## src/rtl/counter_arbiter.sv

```systemverilog
// Round-robin arbiter that lends one shared up-counter to NREQ requesters,
// clearing it, enabling it for a requested number of cycles, then signalling done/err.
module counter_arbiter #(
    parameter int NREQ  = 4,
    parameter int WIDTH = 4
) (
    input  logic                  clk,
    input  logic                  rst_n,
    input  logic [NREQ-1:0]       req_i,
    input  logic [NREQ*WIDTH-1:0] len_i,
    output logic [NREQ-1:0]       grant_o,
    output logic [NREQ-1:0]       done_o,
    output logic [NREQ-1:0]       err_o,
    output logic                  cnt_enabled_o,
    output logic                  cnt_clr_n_o,
    input  logic [WIDTH-1:0]      cnt_value_i
);

    localparam int IW  = (NREQ > 1) ? $clog2(NREQ) : 1;
    localparam int WDW = WIDTH + 1;
    // A healthy run needs at most 2^WIDTH enabled cycles; one more means the counter is stuck.
    localparam logic [WDW-1:0] WD_LIMIT = {1'b1, {WIDTH{1'b0}}};

    typedef enum logic [1:0] {
        IDLE   = 2'd0,
        CLEAR  = 2'd1,
        RUN    = 2'd2,
        FINISH = 2'd3
    } state_t;

    state_t           state_q, state_d;
    logic [NREQ-1:0]  grant_q, grant_d;
    logic [NREQ-1:0]  done_q, done_d;
    logic [NREQ-1:0]  err_q, err_d;
    logic             en_q, en_d;
    logic             clr_n_q, clr_n_d;
    logic [IW-1:0]    rr_q, rr_d;
    logic [IW-1:0]    owner_q, owner_d;
    logic [WIDTH-1:0] len_q, len_d;
    logic [WDW-1:0]   wd_q, wd_d;
    logic             found_s;
    logic [IW-1:0]    win_s;

    function automatic logic [NREQ-1:0] onehot(input logic [IW-1:0] idx);
        onehot = NREQ'(1) << idx;
    endfunction

    function automatic logic [IW-1:0] ptr_after(input logic [IW-1:0] idx);
        if (int'(idx) == NREQ - 1) begin
            ptr_after = '0;
        end else begin
            ptr_after = idx + IW'(1);
        end
    endfunction

    // Winner search: first pending request at or after the round-robin pointer, with wrap.
    always_comb begin
        found_s = 1'b0;
        win_s   = '0;
        for (int k = 0; k < NREQ; k++) begin
            if (!found_s && req_i[(int'(rr_q) + k) % NREQ]) begin
                found_s = 1'b1;
                win_s   = IW'((int'(rr_q) + k) % NREQ);
            end else begin
                found_s = found_s;
            end
        end
    end

    // Next-state and registered-output logic.
    always_comb begin
        state_d = state_q;
        grant_d = grant_q;
        done_d  = '0;
        err_d   = '0;
        en_d    = en_q;
        clr_n_d = 1'b1;
        rr_d    = rr_q;
        owner_d = owner_q;
        len_d   = len_q;
        wd_d    = wd_q;
        case (state_q)
            IDLE: begin
                en_d = 1'b0;
                if (found_s) begin
                    grant_d = onehot(win_s);
                    clr_n_d = 1'b0;
                    owner_d = win_s;
                    len_d   = len_i[int'(win_s)*WIDTH +: WIDTH];
                    state_d = CLEAR;
                end else begin
                    grant_d = '0;
                end
            end
            CLEAR: begin
                if (!req_i[owner_q]) begin
                    en_d    = 1'b0;
                    grant_d = '0;
                    rr_d    = ptr_after(owner_q);
                    state_d = IDLE;
                end else if (len_q == '0) begin
                    grant_d = '0;
                    state_d = FINISH;
                end else begin
                    en_d    = 1'b1;
                    wd_d    = '0;
                    state_d = RUN;
                end
            end
            RUN: begin
                // Abort wins over completion; the counter keeps its partial value.
                if (!req_i[owner_q]) begin
                    en_d    = 1'b0;
                    grant_d = '0;
                    rr_d    = ptr_after(owner_q);
                    state_d = IDLE;
                end else if (cnt_value_i == (len_q - WIDTH'(1))) begin
                    en_d    = 1'b0;
                    grant_d = '0;
                    state_d = FINISH;
                end else if (wd_q == WD_LIMIT) begin
                    en_d    = 1'b0;
                    grant_d = '0;
                    err_d   = onehot(owner_q);
                    rr_d    = ptr_after(owner_q);
                    state_d = IDLE;
                end else begin
                    wd_d = wd_q + WDW'(1);
                end
            end
            FINISH: begin
                grant_d = '0;
                en_d    = 1'b0;
                done_d  = onehot(owner_q);
                rr_d    = ptr_after(owner_q);
                state_d = IDLE;
            end
            default: begin
                grant_d = '0;
                en_d    = 1'b0;
                state_d = IDLE;
            end
        endcase
    end

    // State and output registers.
    always_ff @(posedge clk or negedge rst_n) begin
        if (!rst_n) begin
            state_q <= IDLE;
            grant_q <= '0;
            done_q  <= '0;
            err_q   <= '0;
            en_q    <= 1'b0;
            clr_n_q <= 1'b1;
            rr_q    <= '0;
            owner_q <= '0;
            len_q   <= '0;
            wd_q    <= '0;
        end else begin
            state_q <= state_d;
            grant_q <= grant_d;
            done_q  <= done_d;
            err_q   <= err_d;
            en_q    <= en_d;
            clr_n_q <= clr_n_d;
            rr_q    <= rr_d;
            owner_q <= owner_d;
            len_q   <= len_d;
            wd_q    <= wd_d;
        end
    end

    assign grant_o       = grant_q;
    assign done_o        = done_q;
    assign err_o         = err_q;
    assign cnt_enabled_o = en_q;
    assign cnt_clr_n_o   = clr_n_q;

endmodule

```

## config.mk

```make
export PLATFORM = asap7
export DESIGN_NAME = counter_arbiter
export DESIGN_NICKNAME = d
export VERILOG_FILES = /design/src/rtl/counter_arbiter.sv
export SDC_FILE = /design/constraint.sdc
export NUM_CORES = 1
export LEC_CHECK = 0
export ABC_AREA = 1
export BUFFER_PORTS_ARGS = -buffer_cell BUFx2_ASAP7_75t_R
export CAP_MARGIN = 5
export CELL_PAD_IN_SITES_DETAIL_PLACEMENT = 0
export CELL_PAD_IN_SITES_GLOBAL_PLACEMENT = 1
export CORE_UTILIZATION = 49
export CORNER = BC
export CTS_CLUSTER_DIAMETER = 8
export DETAILED_ROUTE_END_ITERATION = 7
export PLACE_DENSITY = 0.95
export SETUP_SLACK_MARGIN = 40.0
export SYNTH_ARGS = -nofsm -noshare
export SYNTH_HDL_FRONTEND = slang
export SYNTH_SLANG_ARGS = --single-unit
```

## constraint.sdc

```tcl
# times in ps, capacitances in fF
create_clock -name clk -period 460 [get_ports clk]
set_input_delay 46 -clock clk [delete_from_list [all_inputs] [get_ports clk]]
set_output_delay 46 -clock clk [all_outputs]
set_load 5 [all_outputs]
```

After elaboration in Yosys (flattened, before gate mapping)

Index checks and enable logic that the tools add are counted.

Register bits: 29
Word-level logic and storage cells: 125
Bits of input ports: 26

Magnitude comparators: 5
Add/sub/neg operators: 6
Bitwise gates (word level): 3
Shifts and indexed selects: 3
Muxes and demuxes: 60
Reduce and logical (&&, ||, !) cells: 20
Equal/unequal tests: 18

Operators with widths:

| operator                                           | number |
|---|---|
| 2-to-1 mux 4 bit                                   | 11 |
| 2-to-1 mux 2 bit                                   | 14 |
| 2-to-1 mux 5 bit                                   | 5 |
| 2-to-1 mux 1 bit                                   | 20 |
| case mux 4 bit (4 select lines)                    | 1 |
| indexed part select 16 x 5 -> 4 bit                | 1 |
| != test 2 bit, second input constant               | 7 |
| < comparator 3 x 4 -> 1 bit, second input constant | 3 |
| != test 3 bit, second input constant               | 4 |
| binary-select mux 1 bit (select 2 bit)             | 5 |
| case mux 5 bit (2 select lines)                    | 1 |
| case mux 2 bit (4 select lines)                    | 1 |
| AND reduction 2 bit                                | 4 |
| OR reduction 2 bit                                 | 4 |
| << shifter 1 x 2 -> 4 bit, first input constant    | 2 |
| < comparator 2 x 3 -> 1 bit, second input constant | 2 |
| case mux 2 bit (3 select lines)                    | 1 |
| AND reduction 6 bit                                | 1 |
| adder 5 x 1 -> 5 bit, second input constant        | 1 |
| == test 5 bit, second input constant               | 1 |
| adder 2 x 1 -> 2 bit, second input constant        | 2 |
| adder 2 bit, second input constant                 | 2 |
| == test 2 x 1 -> 1 bit, second input constant      | 2 |
| == test 2 bit, second input constant               | 2 |
| 12 further kinds                                   | 18 |

Logic depth before layout (Yosys ltp)

Gate-level depths: netlist of the first run.

Word-level depth: 17
Mapped depth: 13
Gate-level depth less buffers: 11

Worst setup path before layout of the first run

No wires, ideal clock.

Path type: flip-flop to flip-flop
Start point: register owner_q[1]
End point: register wd_q[4]
Buffers on the path: 2
Stages on the path, launching flop included: 14
Data required time: 444.6 ps
Setup time: 15.4 ps
Data arrival time: 217.4 ps
Path slack: 227.2 ps
Period minus slack after synthesis: 232.8 ps
Cells stage by stage: DFFASRHQNx1 BUFx6f INVx1 NOR2x1 INVx1 OAI22x1 NOR2x1 NOR2x1 AND2x2 OAI21x1 NAND2x2 BUFx3 NAND2x1 OAI21x1

Word-level cells in the longest chain between the ends: 4

RTL lines:

| element                                  | RTL line | RTL |
|---|---|---|
| start, declared                          | 38       | `logic [IW-1:0] owner_q, owner_d;` |
| start signal, assigned                   | 167      | `owner_q <= owner_d;` |
| binary-select mux 1 bit (select 2 bit) * | 96, 112  |  |
| 2-to-1 mux 1 bit (not written as such) * | 96, 112  |  |
| != test 2 bit (no line)                  | n/a      |  |
| AND reduction 6 bit (no line) *          | n/a      |  |
| end signal, assigned                     | 169      | `wd_q <= wd_d;` |
| end, declared                            | 40       | `logic [WDW-1:0] wd_q, wd_d;` |

Every way passes the cells marked *; elsewhere a longest branch is shown, timed or not. The select of a mux whose other input is x is not followed.
A chain may end at the register's enable or synchronous reset.

Final worst setup path of the first run

Start point: register rr_q[0]
End point: register len_q[2]

Word-level cells in the longest chain between the ends: 13

RTL lines:

| element                                                                               | RTL line | RTL |
|---|---|---|
| start, declared                                                                       | 37       | `logic [IW-1:0] rr_q, rr_d;` |
| start signal, assigned                                                                | 166      | `rr_q <= rr_d;` |
| adder 2 x 1 -> 2 bit / binary-select mux 1 bit (select 2 bit) (equally long branches) | 61, 63   |  |
| binary-select mux 1 bit (select 2 bit) / 2-to-1 mux 1 bit (equally long branches)     | 61       | `if (!found_s && req_i[(int'(rr_q) + k) % NREQ]) begin` |
| 2-to-1 mux 1 bit (not written as such)                                                | 61       |  |
| 2-to-1 mux 1 bit (not written as such) / zero test 1 bit (equally long branches)      | 61       |  |
| logical AND 1 bit                                                                     | 61       |  |
| 2-to-1 mux 1 bit                                                                      | 61       |  |
| zero test 1 bit                                                                       | 61       |  |
| logical AND 1 bit                                                                     | 61       |  |
| 2-to-1 mux 1 bit                                                                      | 61       |  |
| zero test 1 bit                                                                       | 61       |  |
| logical AND 1 bit                                                                     | 61       |  |
| 2-to-1 mux 2 bit / 2-to-1 mux 1 bit (equally long branches)                           | 61       |  |
| indexed part select 16 x 5 -> 4 bit / AND reduction 2 bit (equally long branches)     | n/a      |  |
| end signal, assigned                                                                  | 168      | `len_q <= len_d;` |
| end, declared                                                                         | 39       | `logic [WIDTH-1:0] len_q, len_d;` |

Several ways; a longest one is shown, not always the timed one. The select of a mux whose other input is x is not followed.

==> key figures, run 1 <==
Worst setup path
  • CP required: around 480 ps
  • Critical Path Sink Type: register
  • Reg2Reg Setup Slack: 139 ps
  • Reg2reg end: len_q[2]$_DFFE_PN0P_
  • Worst Reg-to-Reg Cells: 10
  • Crit path max fanout: 17
  • CP Launch Type: register
  • Critical path class: register to register
  • Crit path arrival time: 345 ps
  • Reg2reg start: rr_q[0]$_DFFE_PN0P_

Drt
  • Wire length per cell: 1.338 um
  • Iter 0 DRT Violations: between 90 and 100
  • Vias: 2235
  • Residual DRC: 0
  • Vias/cell: roughly 5.7
  • M3 WL post-DR: around 270 um
  • DRT M2 WL: 188 um
  • Routed wire length: roughly 520 um
  • DRT antenna net count: 0
  • M4 routed WL: 51 um
  • First-pass detailed-route iteration total: 2

Final layout
  • Area grow syn2layout: 17.97%
  • N_diodes: 0
  • Design area: 38.75 um2
  • Fraction of layout cells with a size suffix above 1: 24.47%
  • Final core utilization: 58.68%
  • Most frequent cells in the layout: BUFx2 (45), NAND2x1 (43), NOR2x1 (38)
  • Post-route insts no fill: 391
  • # nets final: 356
  • Commonest non-fill, non-tap cell in the layout: BUFx2

Global routing
  • GRT Total Usage: a little under 7%
  • Largest net degree at the start of global routing: 30
  • Number of global-route vias before repair: roughly 2200
  • Remaining Overflow, GRT: 0
  • First-pass GRT wire length: 916 um

Floorplanning
  • Io pins: 40
  • Placeable core region: 66.05 um2
  • Die height: 10.19 um
  • Die W: 10.19 um
  • Die area: a little over 100 um2
  • # rows: 30
  • Starting Density: 49.74%

Worst hold path
  • Worst min-delay path class: input pin to async pin

Yosys
  • Post-Syn Area: around 33 um2
  • YS warnings: 1
  • Post-synthesis sequential area ratio: 33.47%
  • Register bit count reported by yosys: 29
  • Synth Area per Inst: 0.1254 um2
  • Post-Syn Instances: 262
  • Post-synth cell types: 29

Power and ir drop
  • P per Cell Area: around 20000 nW/um2
  • Comb power frac: 68.5%
  • Total chip power: 0.7526 mW
  • Sw frac: about 53%
  • Worst VDD drop: 0.003599 V
  • Leakage: between 15 and 20 nW
  • Sequential fraction of design power: a little over a fifth
  • Int Power: 0.3540 mW
  • Psw: between 0.3 and 0.4 mW
  • Clock power share: 10.5%

Placement
  • Placed insts: 383
  • Port bufs: 39
  • DP HPWL: 444.7 um
  • Placement Cell Area: roughly 38 um2
  • GPL Wtd Cong: approximately 0.53
  • Dpl ws: 141.3 ps

Timing
  • Fmax: 3112 MHz
  • Endpoints failing setup: 0
  • Worst-Margin Slew: between 150 and 200 ps
  • RSZ-0062 raised after global routing: no
  • Relative slew slack: between 50 and 60%
  • Final Hold Fails: 0
  • Min Tclk post-route: 321.3 ps
  • WHS: 21.52 ps
  • Worst-case clock skew: 3.182 ps
  • Setup TNS: 0 ps
  • Fin crit share: between 60 and 70%
  • Worst Setup Slack, final: 138.7 ps
  • Final slew viol count: 0

Clock tree
  • Hold Buf Count CTS: 0
  • Setup Buffers After CTS: 0
  • Clock Latency Late Sink: roughly 36 ps
  • Total CTS buffers: 5
  • CTS tree: done
  • Htree depth: 2
  • Clock root cell: BUFx2
  • Clk sinks: 29
  • Clock slew at reported path FFs: about 20 ps
  • Clk buf depth: 2
  • Post-cts gate resize count: 0

Flow run
  • Max-Cap Viols: 0

Outcome
  • Status: finished, final reports clean
-- worst max-delay path by stage --
stage | from | end | slack (ps) | cells past startpoint
floorplan | owner_q[1]$_DFFE_PN0P_ | wd_q[4]$_DFFE_PN0P_ | 227 | 13
global placement | rr_q[0]$_DFFE_PN0P_ | len_q[2]$_DFFE_PN0P_ | 146 | 10
detailed placement | rr_q[0]$_DFFE_PN0P_ | len_q[2]$_DFFE_PN0P_ | 141 | 10
CTS | rr_q[0]$_DFFE_PN0P_ | len_q[2]$_DFFE_PN0P_ | 139 | 10
global route | rr_q[0]$_DFFE_PN0P_ | len_q[2]$_DFFE_PN0P_ | 125 | 10
finish | rr_q[0]$_DFFE_PN0P_ | len_q[2]$_DFFE_PN0P_ | 139 | 10
-- synthesized netlist by cell type (all sizes together) --
cell type | count | area (um2)
NAND2 | 46 | 4.199
NOR2 | 44 | 4.199
INV | 40 | 1.837
DFFASRHQN | 29 | 10.99
OAI21 | 25 | 2.916
AOI21 | 18 | 2.100
AND2 | 13 | 1.196
AO21 | 11 | 0.9623
AND3 | 10 | 0.8748
BUF | 6 | 0.8165
XOR2 | 5 | 0.8019
NAND3 | 2 | 0.3208
NOR3 | 2 | 0.3208
OAI22 | 2 | 0.2916
OR4 | 2 | 0.2041
XNOR2 | 2 | 0.3208
AND4 | 1 | 0.1021
AO22 | 1 | 0.1312
OA211 | 1 | 0.1166
OA21 | 1 | 0.1021
TIEHI | 1 | 0.04374
-- power by group through the flow --
stage | Sequential (mW) | Clock (mW) | Combinational [mW]
floorplan | 0.134 | 0 | 0.511
global placement | 0.159 | 0 | 0.513
detailed placement | 0.160 | 0 | 0.517
CTS | 0.158 | 0.0796 | 0.519
global route | 0.160 | 0.0823 | 0.542
finish | 0.158 | 0.0793 | 0.516
-- cell type report --
cell class	count	area (um2)
well taps	60	1.750
multi-input cells	186	19.16
inverters	40	1.837
repair buffers	39	2.843
fillers	370	27.29
clock buffers	8	0.9040
flip-flops and latches	29	10.99
tie cells	29	1.268
-- logic make-up (layout without fill, tap and decap cells) --
kind of cell	count (synthesis)	count (layout)	synth area share, %
simple gates	120	120	34.75
xor+xnor	7	7	3.418
other cells	1	29	0.1332
buf+inv	46	87	8.078
compound gates	59	59	20.15
flops	29	29	33.47
-- per-layer routing --
metal  GRT usage [%]  share of wire (%)  up-vias
M1                 -                  -      928
M2             13.97                 36     1200
M3             14.52                 51       90
M4             2.823                9.8       17
M5             1.763                2.7        0
M6                 0                  0        0
M7                 0                  0        -
-- registers in the layout, indices dropped and copies added, names as in the netlist, 2 cells and up --
name / count
done_o: 4
err_o: 4
grant_o: 4
len_q: 4
owner_q: 2
rr_q: 2
state_q: 2
wd_q: 5
-- worst max-delay path, stage by stage (launching register included) --
cell         delay [ps]
DFFASRHQNx1         103
NAND2x1              44
INVx1                22
OAI21x1              22
NAND2x1              11
OAI21x1              11
OAI21x1              35
INVx3                15
AND3x1               21
NOR2x1                9
AOI21x1               9
(Power assumes the default switching activity.)
==> inputs of run 2 (changes only) <==
--- a/config.mk
+++ b/config.mk
@@ -10,11 +10,11 @@
 export CAP_MARGIN = 5
 export CELL_PAD_IN_SITES_DETAIL_PLACEMENT = 0
 export CELL_PAD_IN_SITES_GLOBAL_PLACEMENT = 1
-export CORE_UTILIZATION = 49
+export CORE_UTILIZATION = 41
 export CORNER = BC
 export CTS_CLUSTER_DIAMETER = 8
 export DETAILED_ROUTE_END_ITERATION = 7
-export PLACE_DENSITY = 0.95
+export PLACE_DENSITY = 0.87
 export SETUP_SLACK_MARGIN = 40.0
 export SYNTH_ARGS = -nofsm -noshare
 export SYNTH_HDL_FRONTEND = slang
==> constraint.sdc (replaced) <==
# times in ps, capacitances in fF
create_clock -name clk -period 290 [get_ports clk]
set_input_delay 29 -clock clk [delete_from_list [all_inputs] [get_ports clk]]
set_output_delay 29 -clock clk [all_outputs]
set_load 5 [all_outputs]
==> run 2 against run 1 <==
Flip-flop and latch count did not move. Clock skew increased by 0.26 ps. Hold slack worse by 20 ps. Non-clock buffer count is 16 higher. Register-to-register slack lost 90 ps. Critical path type unchanged. Critical endpoint is now cnt_enabled_o$_DFFE_PN0P_. Largest cell class unchanged.
==> key figures, run 2 (synthesized netlist as in run 1, its figures left out) <==
Timing
  • Fmax: 4151 MHz (was 3112 MHz)
  • Final slew viol count: 0 (unchanged)
  • Setup TNS: 0 ps (unchanged)
  • Relative slew slack: 66.91% (was 50.83%)
  • Endpoints failing setup: 0 (unchanged)
  • Final Hold Fails: 0 (unchanged)
  • Min Tclk post-route: 240.9 ps (was 321.3 ps)
  • RSZ-0062 raised after global routing: no (unchanged)
  • Fin crit share: 83.08% (was 69.86%)
  • Worst-Margin Slew: 105.9 ps (was 157.3 ps)
  • Worst-case clock skew: 3.445 ps (was 3.182 ps)

Drt
  • Vias/cell: 5.607 (was 5.716)
  • Residual DRC: 0 (unchanged)
  • Vias: 2310 (was 2235)
  • First-pass detailed-route iteration total: 2 (unchanged)
  • Routed wire length: 561 um (was 523 um)
  • M3 WL post-DR: 277 um (was 268 um)
  • Wire length per cell: 1.362 um (was 1.338 um)
  • Iter 0 DRT Violations: 52 (was 95)
  • DRT antenna net count: 0 (unchanged)
  • DRT M2 WL: 225 um (was 188 um)
  • M4 routed WL: 45 um (was 51 um)

Clock tree
  • Clk buf depth: 2 (unchanged)
  • Clock root cell: BUFx2 (unchanged)
  • Hold Buf Count CTS: 0 (unchanged)
  • Clock slew at reported path FFs: 20 ps (about the same)
  • Total CTS buffers: 5 (unchanged)
  • Clk sinks: 29 (unchanged)
  • Clock Latency Late Sink: 37 ps (was 36 ps)
  • Htree depth: 2 (unchanged)
  • CTS tree: done (unchanged)

Placement
  • DP HPWL: 450.4 um (was 444.7 um)
  • Port bufs: 39 (unchanged)
  • GPL Wtd Cong: 0.5330 (was 0.5331)

Final layout
  • Most frequent cells in the layout: BUFx2 (45), NAND2x1 (43), NOR2x1 (38) (unchanged)
  • Area grow syn2layout: 23.75% (was 17.97%)
  • Sequential Area: 10.99 um2 (unchanged)
  • # nets final: 373 (was 356)
  • Largest register FFs: 5 (unchanged)
  • Fraction of layout cells with a size suffix above 1: 28.74% (was 24.47%)
  • N_diodes: 0 (unchanged)
  • Commonest non-fill, non-tap cell in the layout: BUFx2 (unchanged)
  • Area taken by multi-input logic gates: 19.30 um2 (was 19.16 um2)
  • Filler instances: 425 (was 370)
  • Biggest register: wd_q (unchanged)

Floorplanning
  • # rows: 32 (was 30)
  • Die area: 119.9 um2 (was 103.8 um2)
  • Starting Density: 42.67% (was 49.74%)
  • Placeable core region: 76.98 um2 (was 66.05 um2)
  • Die W: 10.95 um (was 10.19 um)
  • Die height: 10.95 um (was 10.19 um)
  • Io pins: 40 (unchanged)

Power and ir drop
  • Leakage: 21.24 nW (was 19.54 nW)
  • Total chip power: 1.294 mW (was 0.7526 mW)
  • Worst VDD drop: 0.007966 V (was 0.003599 V)
  • P per Cell Area: 31830 nW/um2 (was 19420 nW/um2)

Global routing
  • GRT Total Usage: 6.121% (was 6.814%)
  • First-pass GRT wire length: 995 um (was 916 um)
  • Number of global-route vias before repair: 2268 (was 2205)
  • Largest net degree at the start of global routing: 30 (unchanged)
  • Remaining Overflow, GRT: 0 (unchanged)

Worst setup path
  • Crit path max fanout: 6 (was 17)
  • CP required: 313 ps (was 484 ps)
  • Crit path arrival time: 264 ps (was 345 ps)
  • Critical path class: register to register (unchanged)
  • Critical Path Sink Type: register (unchanged)
  • CP Launch Type: register (unchanged)

Outcome
  • Status: finished, final reports clean (unchanged)

Worst hold path
  • Worst min-delay path class: input pin to async pin (unchanged)

Flow run
  • Max-Cap Viols: 0 (unchanged)
[run 2: area by class of cell]
class,instances,area share (%)
Tap cell,64,4.591
Sequential cell,29,27.04
Tie cell,29,3.121
Clock buffer,8,2.224
Inverter,40,4.663
Timing Repair Buffer,55,10.87
Multi-Input combinational cell,187,47.49
[run 2: worst paths after layout]
| kind | from | to | slack, ps | cells after the start |
|---|---|---|---|---|
| hold / removal | rst_n | rr_q[1]$_DFFE_PN0P_ | 2 | 1 |
| max in group asynchronous | rst_n | cnt_clr_n_o$_DFF_PN1_ | 235 | 1 |
| setup reg to reg | owner_q[0]$_DFFE_PN0P_ | cnt_enabled_o$_DFFE_PN0P_ | 49 | 10 |
| min in group clk | len_i[6] | len_q[2]$_DFFE_PN0P_ | 14 | 4 |
| hold reg to reg | wd_q[1]$_DFFE_PN0P_ | wd_q[1]$_DFFE_PN0P_ | 42 | 1 |
| setup / recovery | owner_q[0]$_DFFE_PN0P_ | cnt_enabled_o$_DFFE_PN0P_ | 49 | 10 |
[run 2: critical path: stages (launching register included)]
cell and delay [ps]:
DFFASRHQNx1 59, BUFx3 21, NOR2x1 10, AO22x1 23, NOR2x1 12, NOR2x1 16, AND2x2 20, OAI21x1 20
BUFx3 21, AO21x1 17, NAND2x1 8
[run 2: power by group]
part	internal (mW)	switching, mW
sequential	0.181	0.0447
combinational	0.378	0.565
clock	0.0738	0.0524
total	0.632	0.662
[run 2: metal layers]
metal  vias to the layer above  GRT usage (%)  part of all wire [%]
M2                        1235          13.73                    40
M6                           0              0                     0
M1                         963              -                     -
M3                          94          12.18                    49
M7                           -              0                     0
M5                           0          1.173                   2.1
M4                          18          2.725                   8.0
[run 2: metrics by stage]
stage	setup slack, ps	utilization, %	hold slack, ps	instances	instance area, um2
global placement	32.60	49.51	40.44	388	38.11
CTS	35.71	51.46	5.315	402	39.61
floorplan	57.16	-	3.208	290	34.07
finish	49.07	52.80	1.689	412	40.65
global route	40.37	52.80	3.537	412	40.65
detailed placement	31.15	49.51	41.68	388	38.11
[run 2: what timing repair did]
| action | 4_1_cts | 5_1_grt |
|---|---|---|
| pin swaps | 1 | 4 |
| gates resized for setup | 1 | 5 |
| gates cloned | 0 | 1 |
| setup buffers | 6 | 9 |
| endpoints found under the setup margin | 11 | 11 |
